==> config.mk <==
export PLATFORM = asap7
export DESIGN_NAME = alu_exec_stage
export DESIGN_NICKNAME = d
export VERILOG_FILES = /design/src/rtl/alu_pkg.sv /design/src/rtl/alu_core.sv /design/src/rtl/alu_exec_stage.sv
export SDC_FILE = /design/constraint.sdc
export NUM_CORES = 1
export LEC_CHECK = 0
export BUFFER_PORTS_ARGS = -buffer_cell BUFx3_ASAP7_75t_R
export CAP_MARGIN = 20
export CELL_PAD_IN_SITES_DETAIL_PLACEMENT = 1
export CELL_PAD_IN_SITES_GLOBAL_PLACEMENT = 1
export CORE_MARGIN = 1
export CORE_UTILIZATION = 30
export CORNER = BC
export CTS_CLUSTER_SIZE = 40
export DETAILED_ROUTE_END_ITERATION = 10
export GPL_TIMING_DRIVEN = 0
export HOLD_SLACK_MARGIN = 2.0
export PLACE_DENSITY_LB_ADDON = 0.12
export SLEW_MARGIN = 20
export SYNTH_ARGS = -nofsm -noshare
export SYNTH_HDL_FRONTEND = slang
export SYNTH_SLANG_ARGS = --single-unit
==> constraint.sdc <==
# times in ps, capacitances in fF
create_clock -name clk -period 290 [get_ports clk]
set_input_delay 14.5 -clock clk [delete_from_list [all_inputs] [get_ports clk]]
set_output_delay 14.5 -clock clk [all_outputs]
set_load 0.5 [all_outputs]
==> src/rtl/alu_pkg.sv <==
// alu_pkg: ALU control codes shared by the ALU control decoder and the execute stage.
package alu_pkg;
    typedef logic [3:0] alu_ctrl_t;
    localparam alu_ctrl_t ALU_ADD = 4'd0;
    localparam alu_ctrl_t ALU_SUB = 4'd1;
    localparam alu_ctrl_t ALU_AND = 4'd2;
    localparam alu_ctrl_t ALU_ORR = 4'd3;
    localparam alu_ctrl_t ALU_NOT = 4'd4;
    localparam alu_ctrl_t ALU_TCP = 4'd5;
    localparam alu_ctrl_t ALU_SHL = 4'd6;
    localparam alu_ctrl_t ALU_SHR = 4'd7;
    localparam alu_ctrl_t ALU_LHI = 4'd8;
    localparam alu_ctrl_t ALU_WWD = 4'd13;
    localparam alu_ctrl_t ALU_HLT = 4'd15;
endpackage

==> src/rtl/alu_core.sv <==
// alu_core: combinational ALU, maps control code and operands to a result.
module alu_core
    import alu_pkg::*;
#(
    parameter int WORD_W = 16
) (
    input  alu_ctrl_t         alu_ctrl,
    input  logic [WORD_W-1:0] a,
    input  logic [WORD_W-1:0] b,
    output logic [WORD_W-1:0] result
);
    localparam int HALF = WORD_W / 2;
    always_comb begin
        result = '0;
        case (alu_ctrl)
            ALU_ADD: result = a + b;
            ALU_SUB: result = a - b;
            ALU_AND: result = a & b;
            ALU_ORR: result = a | b;
            ALU_NOT: result = ~a;
            ALU_TCP: result = -a;
            ALU_SHL: result = {a[WORD_W-2:0], 1'b0};
            ALU_SHR: result = {a[WORD_W-1], a[WORD_W-1:1]};
            ALU_LHI: result = {b[HALF-1:0], {HALF{1'b0}}};
            ALU_WWD: result = a;
            default: result = '0;
        endcase
    end
endmodule

==> src/rtl/alu_exec_stage.sv <==
// alu_exec_stage: EX stage with EX/MEM register, WWD output port and HLT latch.
// Define ALU_FLAGS_EN to add registered out_zero/out_neg flags.
module alu_exec_stage
    import alu_pkg::*;
#(
    parameter int WORD_W     = 16,
    parameter int REG_ADDR_W = 2
) (
    input  logic                  clk,
    input  logic                  reset_n,
    input  logic                  flush,
    input  logic                  in_valid,
    output logic                  in_ready,
    input  alu_ctrl_t             alu_ctrl,
    input  logic [WORD_W-1:0]     op_a,
    input  logic [WORD_W-1:0]     op_b,
    input  logic [REG_ADDR_W-1:0] in_dest,
    input  logic                  in_wb_en,
    output logic                  out_valid,
    input  logic                  out_ready,
    output logic [WORD_W-1:0]     out_result,
    output logic [REG_ADDR_W-1:0] out_dest,
    output logic                  out_wb_en,
    output logic [WORD_W-1:0]     output_port,
    output logic                  halted
`ifdef ALU_FLAGS_EN
    ,
    output logic                  out_zero,
    output logic                  out_neg
`endif
);
    logic [WORD_W-1:0] result;
    logic              accept;
    logic              side;
    alu_core #(.WORD_W(WORD_W)) u_core (
        .alu_ctrl(alu_ctrl),
        .a(op_a),
        .b(op_b),
        .result(result)
    );
    assign in_ready = ~halted & (~out_valid | out_ready);
    assign accept   = in_valid & in_ready & ~flush;
    assign side     = (alu_ctrl == ALU_WWD) || (alu_ctrl == ALU_HLT);
    // Data registers load only on accept so a stalled entry stays stable.
    always_ff @(posedge clk or negedge reset_n) begin
        if (!reset_n) begin
            out_valid   <= 1'b0;
            out_result  <= '0;
            out_dest    <= '0;
            out_wb_en   <= 1'b0;
            output_port <= '0;
            halted      <= 1'b0;
        end else if (accept) begin
            out_valid  <= 1'b1;
            out_result <= result;
            out_dest   <= in_dest;
            out_wb_en  <= in_wb_en & ~side;
            if (alu_ctrl == ALU_WWD) output_port <= op_a;
            if (alu_ctrl == ALU_HLT) halted <= 1'b1;
        end else if (flush || out_ready) begin
            out_valid <= 1'b0;
        end
    end
`ifdef ALU_FLAGS_EN
    always_ff @(posedge clk or negedge reset_n) begin
        if (!reset_n) begin
            out_zero <= 1'b0;
            out_neg  <= 1'b0;
        end else if (accept) begin
            out_zero <= (result == '0);
            out_neg  <= result[WORD_W-1];
        end
    end
`endif
endmodule

==> flow_summary.yaml, run 1 <==
synthesis:
  ys_ff_latch: 37
  synth_xor_area_share_pct: 9.01
  synth_warnings: 1
  syn_avg_cell_area_um2: 0.117
  synthArstFlopShare_pct: 100
  ys_types: 44
  synth_comb_area_leader: "compound AO/OA/AOI/OAI gates"
  synth_area_um2: 71.8
  synth_cells: 615
  ys_seq_area_share_pct: 19.5
  synth_compound_area_share_pct: 32.6
  ys.flop_type: "DFFASRHQNx1"
  synth_fa_ha_area_share_pct: 1.75
  synth-simple-area-share_pct: 25.8
timing:
  min_period_over_period_pct: 91.2
  relSlewSlack_pct: 59.2
  period_minus_slack_ps: 264
  tns_ps: 0
  fin_worst_skew_ps: 2.33
  hold_viol_final: 0
  finalSetupViolCount: 0
  rsz0062_at_grt: "false"
  drv_slew: 0
  worst_slew_pin_slew_ps: 131
  max_clock_freq_mhz: 3780
worst_setup_path:
  startpoint: "alu_ctrl[2]"
  reg2reg_slack_ps: 71
  crit_arrival_ps: 295
  critical-path-max-stage-delay_ps: 33
  cp_slowest_cell: "OR3x2"
  crit_type: "in2reg"
  path_cells: "BUFx12f > OR2x2 > BUFx6f > OR3x2 > NAND2x1 > XNOR2x2 > FAx1 > MAJx2 > MAJx2 > AO22x1 > OA21x2 > AND4x1 > OA31x2"
  crit_required_ps: 320
  critPathMaxFanout: 10
  cpMostUsedCell: "MAJx2"
  worstSetupStartpointType: "input port"
  r2r_start: "out_valid$_DFFE_PN0P_"
  worstSetupEndpointType: "register"
global_routing:
  grt_pass1_vias: 5940
  grt_use_total_pct: 8.70
  grt_first_pass_wirelength_um: 3340
  overflow: 0
  grt_start_max_net_pins: 38
floorplan:
  fp.dieW_um: 17.5
  die_h_um: 17.5
  ios: 82
  rows: 57
  core_um2: 238
  start_util_pct: 30.2
  dieArea_um2: 305
route:
  via_per_inst: 7.45
  drt-total-wl_um: 2240
  ant_nets: 0
  wl_per_cell_um: 2.62
  route.vias.total: 6380
  wl_m3_um: 1070
  wl_m2_um: 1000
  drt_iter0_markers: 144
  wl_m4_um: 133
  drc_errors: 0
  drt-pass1-iter-count: 3
cells_and_area:
  diodes: 0
  fin_util_pct: 35.9
  mostFrequentLayoutCell: "INVx1"
  areaGrowthSynthToFinish_pct: 18.7
  layout_common_cells: "INVx1, BUFx3, BUFx2"
  final_area_um2: 85.3
  fillers: 1505
  layout.nets: 786
  drive_above_1_share_pct: 39.1
power:
  p_switching_uw: 318
  p_int_uw: 615
  p_leak_nw: 50.1
  clockPowerShare_pct: 17.0
  seqPwrFrac_pct: 30.0
  switching_share_pct: 34.1
  p_per_area_nw_per_um2: 10900
  max-vdd-ir-drop_mv: 3.85
  combPwrFrac_pct: 53.0
hold_path:
  min_from: "out_ready"
  hp-class: "in2reg"
clocking:
  cts-buffers-inserted: 5
  clk_pin_slew_ps: 17
  root_buffer: "BUFx4"
  htreeDepth: 2
  tritoncts: "built"
  numClockSinks: 37
  clockBufferDepth: 2
  clock_latency_ps: 42
placed_design:
  gp_congestion: 0.557
  port_buffers: 67
  placed_cell_area_um2: 83.0
  dp_hpwl_um: 1800
run_status:
  status: "completed"
flow_run:
  maxCapViolations: 0
flip-flops by register name (all words and copies together), names as in the netlist:
signal and flops:
out_result 16, output_port 16, out_dest 2, halted 1
out_valid 1, out_wb_en 1
synthesized netlist by cell type (9+ instances only):
library cell	n	area share, %
INVx1	77	4.7
AO21x1	57	6.9
BUFx2	47	4.8
NOR2x1	39	4.8
DFFASRHQNx1	37	20
AND3x1	36	4.4
OR4x1	30	4.3
XNOR2x2	30	6.7
AND2x2	27	3.3
AO22x1	25	4.6
OR3x1	22	2.7
AO221x1	19	3.9
OA21x2	18	2.6
NAND2x1	13	1.6
OA211x2	13	2.1
AND4x1	12	1.7
AOI21x1	12	1.9
OR2x2	11	1.3
OA31x2	9	2.7
OAI21x1	9	1.5
power by group through the flow:
stage                     Clock (mW)  Sequential [mW]  Combinational (mW)
after global placement             0            0.285               0.487
after detailed placement           0            0.285               0.492
final                          0.159            0.280               0.494
after global routing           0.167            0.283               0.519
after CTS                      0.161            0.281               0.497
after floorplan                    0            0.281               0.344
critical path: cells and delay by family:
family | cells | cell delay [ps]
buffers and inverters | 2 | 27
AND/OR/NAND/NOR | 4 | 89
adder cells (fa/ha/maj) | 3 | 71
XOR/XNOR | 1 | 29
AO/OA/AOI/OAI | 3 | 60
area by class of cell:
type | count | area, um^2 | area share [%]
Buffer | 58 | 5.00 | 5.86
Clock buffer | 8 | 1.05 | 1.23
Inverter | 78 | 3.43 | 4.02
Multi-Input combinational cell | 440 | 49.7 | 58.2
Sequential cell | 37 | 14.0 | 16.4
Tap cell | 114 | 3.32 | 3.90
Tie cell | 37 | 1.62 | 1.90
Timing Repair Buffer | 84 | 7.17 | 8.41
logic make-up after synthesis:
family                     Yosys count
adders and majority gates            9
xor gates and xnor gates            40
AOI/OAI and AO/OA                  191
and+or+nand+nor                    200
other                                1
DFF                                 37
buffers and inverters              137
final timing paths:
check	to	cells past startpoint
min	out_valid$_DFFE_PN0P_	4
max in group asynchronous	out_dest[0]$_DFFE_PN0P_	3
max reg2reg	out_result[9]$_DFFE_PN0P_	7
min reg2reg	out_wb_en$_DFFE_PN0P_	1
min in group asynchronous	output_port[4]$_DFFE_PN0P_	3
max	out_result[14]$_DFFE_PN0P_	13
metal layers:
| metal | global-route usage [%] | part of all wire (%) |
|---|---|---|
| M2 | 22.0 | 45 |
| M3 | 17.4 | 48 |
| M4 | 1.26 | 5.9 |
| M5 | 1.40 | 1.7 |
| M6 | 0 | 0 |
| M7 | 0 | 0 |
stage by stage:
stage | hold slack, ps | instances | power [mW] | setup WS, ps
global route | 5.64 | 856 | 0.969 | 18.8
floorplan | -2.40 | 651 | 0.626 | -17.5
global placement | 27.9 | 832 | 0.772 | -49.4
CTS | 3.45 | 852 | 0.938 | 0.211
finish | 4.07 | 856 | 0.933 | 25.6
detailed placement | 27.1 | 832 | 0.777 | -50.9
timing repair:
action,4_1_cts,5_1_grt
setup buffers,0,5
pin swaps,0,2
gates resized for setup,1,0
hold endpoints to repair,44,0
setup endpoints to repair,2,4
hold buffers,12,0
Note: power is estimated with default switching activity, not from simulation.
==> run 2: changes to the inputs <==
--- a/config.mk
+++ b/config.mk
@@ -16,6 +16,7 @@
 export DETAILED_ROUTE_END_ITERATION = 10
 export GPL_TIMING_DRIVEN = 0
 export HOLD_SLACK_MARGIN = 2.0
+export MAX_ROUTING_LAYER = M5
 export PLACE_DENSITY_LB_ADDON = 0.12
 export SLEW_MARGIN = 20
 export SYNTH_ARGS = -nofsm -noshare
==> run 2 against run 1 <==
Net effect: critical endpoint unchanged; critical path depth did not move; core utilization unchanged; combinational power is essentially flat; die area unchanged; fmax is 0.26% lower; cell count unchanged; sequential cell count is the same; non-clock buffer count is the same; register-to-register slack barely moved; hold slack better by 0.18 ps.
==> flow_summary.yaml, run 2 (same netlist as run 1, synthesis figures left out) <==
run_status:
  status: "completed"
cells_and_area:
  layout_common_cells: "INVx1, BUFx3, BUFx2"
  diodes: 0
  largest_registers: "out_result: 16 flops, output_port: 16 flops, out_dest: 2 flops"
  mostFrequentLayoutCell: "INVx1"
  stdcell_count: 856
  drive_above_1_share_pct: 39.1
  layout.nets: 786
  areaGrowthSynthToFinish_pct: 18.7
  fillers: 1505
route:
  drt_iter0_markers: 147
  drt-pass1-iter-count: 3
  ant_nets: 0
  route.vias.total: 6378
  drc_errors: 0
  wl_per_cell_um: 2.61
  via_per_inst: 7.45
  drt-total-wl_um: 2240
global_routing:
  grt_first_pass_wirelength_um: 3340
  grt_use_total_pct: 11.3
  grt_pass1_vias: 5944
  overflow: 0
  grt_start_max_net_pins: 38
worst_setup_path:
  crit_type: "in2reg"
  reg2reg_depth: 7
  crit_required_ps: 320
  crit_arrival_ps: 295
  worstSetupEndpointType: "register"
  critPathMaxFanout: 10
  r2r_start: "out_valid$_DFFE_PN0P_"
  reg2reg_slack_ps: 72
  worstSetupStartpointType: "input port"
  r2r_end: "out_result[9]$_DFFE_PN0P_"
hold_path:
  min_from: "out_ready"
  hold_path_depth: 4
  min_to: "out_valid$_DFFE_PN0P_"
  hp-class: "in2reg"
clocking:
  clockBufferDepth: 2
  root_buffer: "BUFx4"
  clk_pin_slew_ps: 17
  numClockSinks: 37
  tritoncts: "built"
  clock_latency_ps: 42
  htreeDepth: 2
  cts-buffers-inserted: 5
placed_design:
  place_inst: 832
  gp_congestion: 0.601
  dp_hpwl_um: 1800
  port_buffers: 67
timing:
  hold_viol_final: 0
  fin_worst_skew_ps: 2.11
  relSlewSlack_pct: 59.7
  finalSetupViolCount: 0
  worst_slew_pin_slew_ps: 129
  drv_slew: 0
  min_period_over_period_pct: 91.4
  max_clock_freq_mhz: 3770
  period_minus_slack_ps: 265
  rsz0062_at_grt: "false"
floorplan:
  rows: 57
  ios: 82
  fp.dieW_um: 17.5
  core_um2: 238
  start_util_pct: 30.2
  dieArea_um2: 305
  die_h_um: 17.5
power:
  p_leak_nw: 50.1
  max-vdd-ir-drop_mv: 3.85
  p_total_uw: 934
  p_per_area_nw_per_um2: 10900
flow_run:
  maxCapViolations: 0
## run 2: cell counts in the layout (fill, tap and decap cells not counted)
No cell type changed its count.
## run 2: worst max path at each step
stage | from | endpoint | depth (start not counted)
2_1_floorplan | alu_ctrl[2] | out_result[14]$_DFFE_PN0P_ | 14
3_3_place_gp | alu_ctrl[2] | out_result[14]$_DFFE_PN0P_ | 14
3_5_place_dp | alu_ctrl[2] | out_result[14]$_DFFE_PN0P_ | 14
4_1_cts | alu_ctrl[2] | out_result[14]$_DFFE_PN0P_ | 14
5_1_grt | alu_ctrl[2] | out_result[14]$_DFFE_PN0P_ | 13
6_report | alu_ctrl[2] | out_result[14]$_DFFE_PN0P_ | 13
## run 2: stage by stage
stage | setup TNS [ps] | setup WS, ps | util (%) | cell area (um^2) | hold WS, ps
5_1_grt | 0 | 18.2 | 35.9 | 85.3 | 5.65
4_1_cts | 0 | 0.107 | 35.7 | 84.9 | 3.43
6_report | 0 | 24.9 | 35.9 | 85.3 | 4.25
3_3_place_gp | -245 | -49.5 | 34.9 | 83.0 | 27.9
3_5_place_dp | -261 | -51.1 | 34.9 | 83.0 | 27.1
2_1_floorplan | -53.0 | -17.5 | - | 73.8 | -2.40
## run 2: timing repair
item | 4_1_cts | 5_1_grt
endpoints found under the hold margin | 44 | 0
setup buffers | 0 | 5
pin swaps | 0 | 2
hold buffers | 12 | 0
setup endpoints to repair | 2 | 4
gates cloned | 0 | 0
gates resized for setup | 1 | 0
## run 2: final cells by class
| type | instances | area, um^2 | area share, % |
|---|---|---|---|
| inverters | 78 | 3.43 | 4.02 |
| repair buffers | 84 | 7.17 | 8.41 |
| flip-flops and latches | 37 | 14.0 | 16.4 |
| tie cells | 37 | 1.62 | 1.90 |
| well taps | 114 | 3.32 | 3.90 |
| multi-input cells | 440 | 49.7 | 58.2 |
| plain buffers | 58 | 5.00 | 5.86 |
| clock buffers | 8 | 1.05 | 1.23 |
## run 2: worst max-delay path: stages
cell and delay, ps:
BUFx12f 11, OR2x2 17, BUFx6f 16, OR3x2 33
NAND2x1 14, XNOR2x2 29, FAx1 24, MAJx2 23
MAJx2 23, AO22x1 20, OA21x2 21, AND4x1 24
OA31x2 19
## run 2: per-layer routing
layer,vias to the layer above,wire length (um),GRT usage (%)
M7,-,0,-
M5,0,43,1.48
M2,3659,1020,22.2
M1,2410,-,-
M6,0,0,-
M4,37,109,0.940
M3,272,1060,17.4
## run 2: power breakdown
part,switching [mW],internal (mW),leakage (nW)
clock network,0.0673,0.0920,0.881
logic,0.221,0.273,44.8
registers,0.0300,0.250,4.44
total,0.318,0.615,50.1
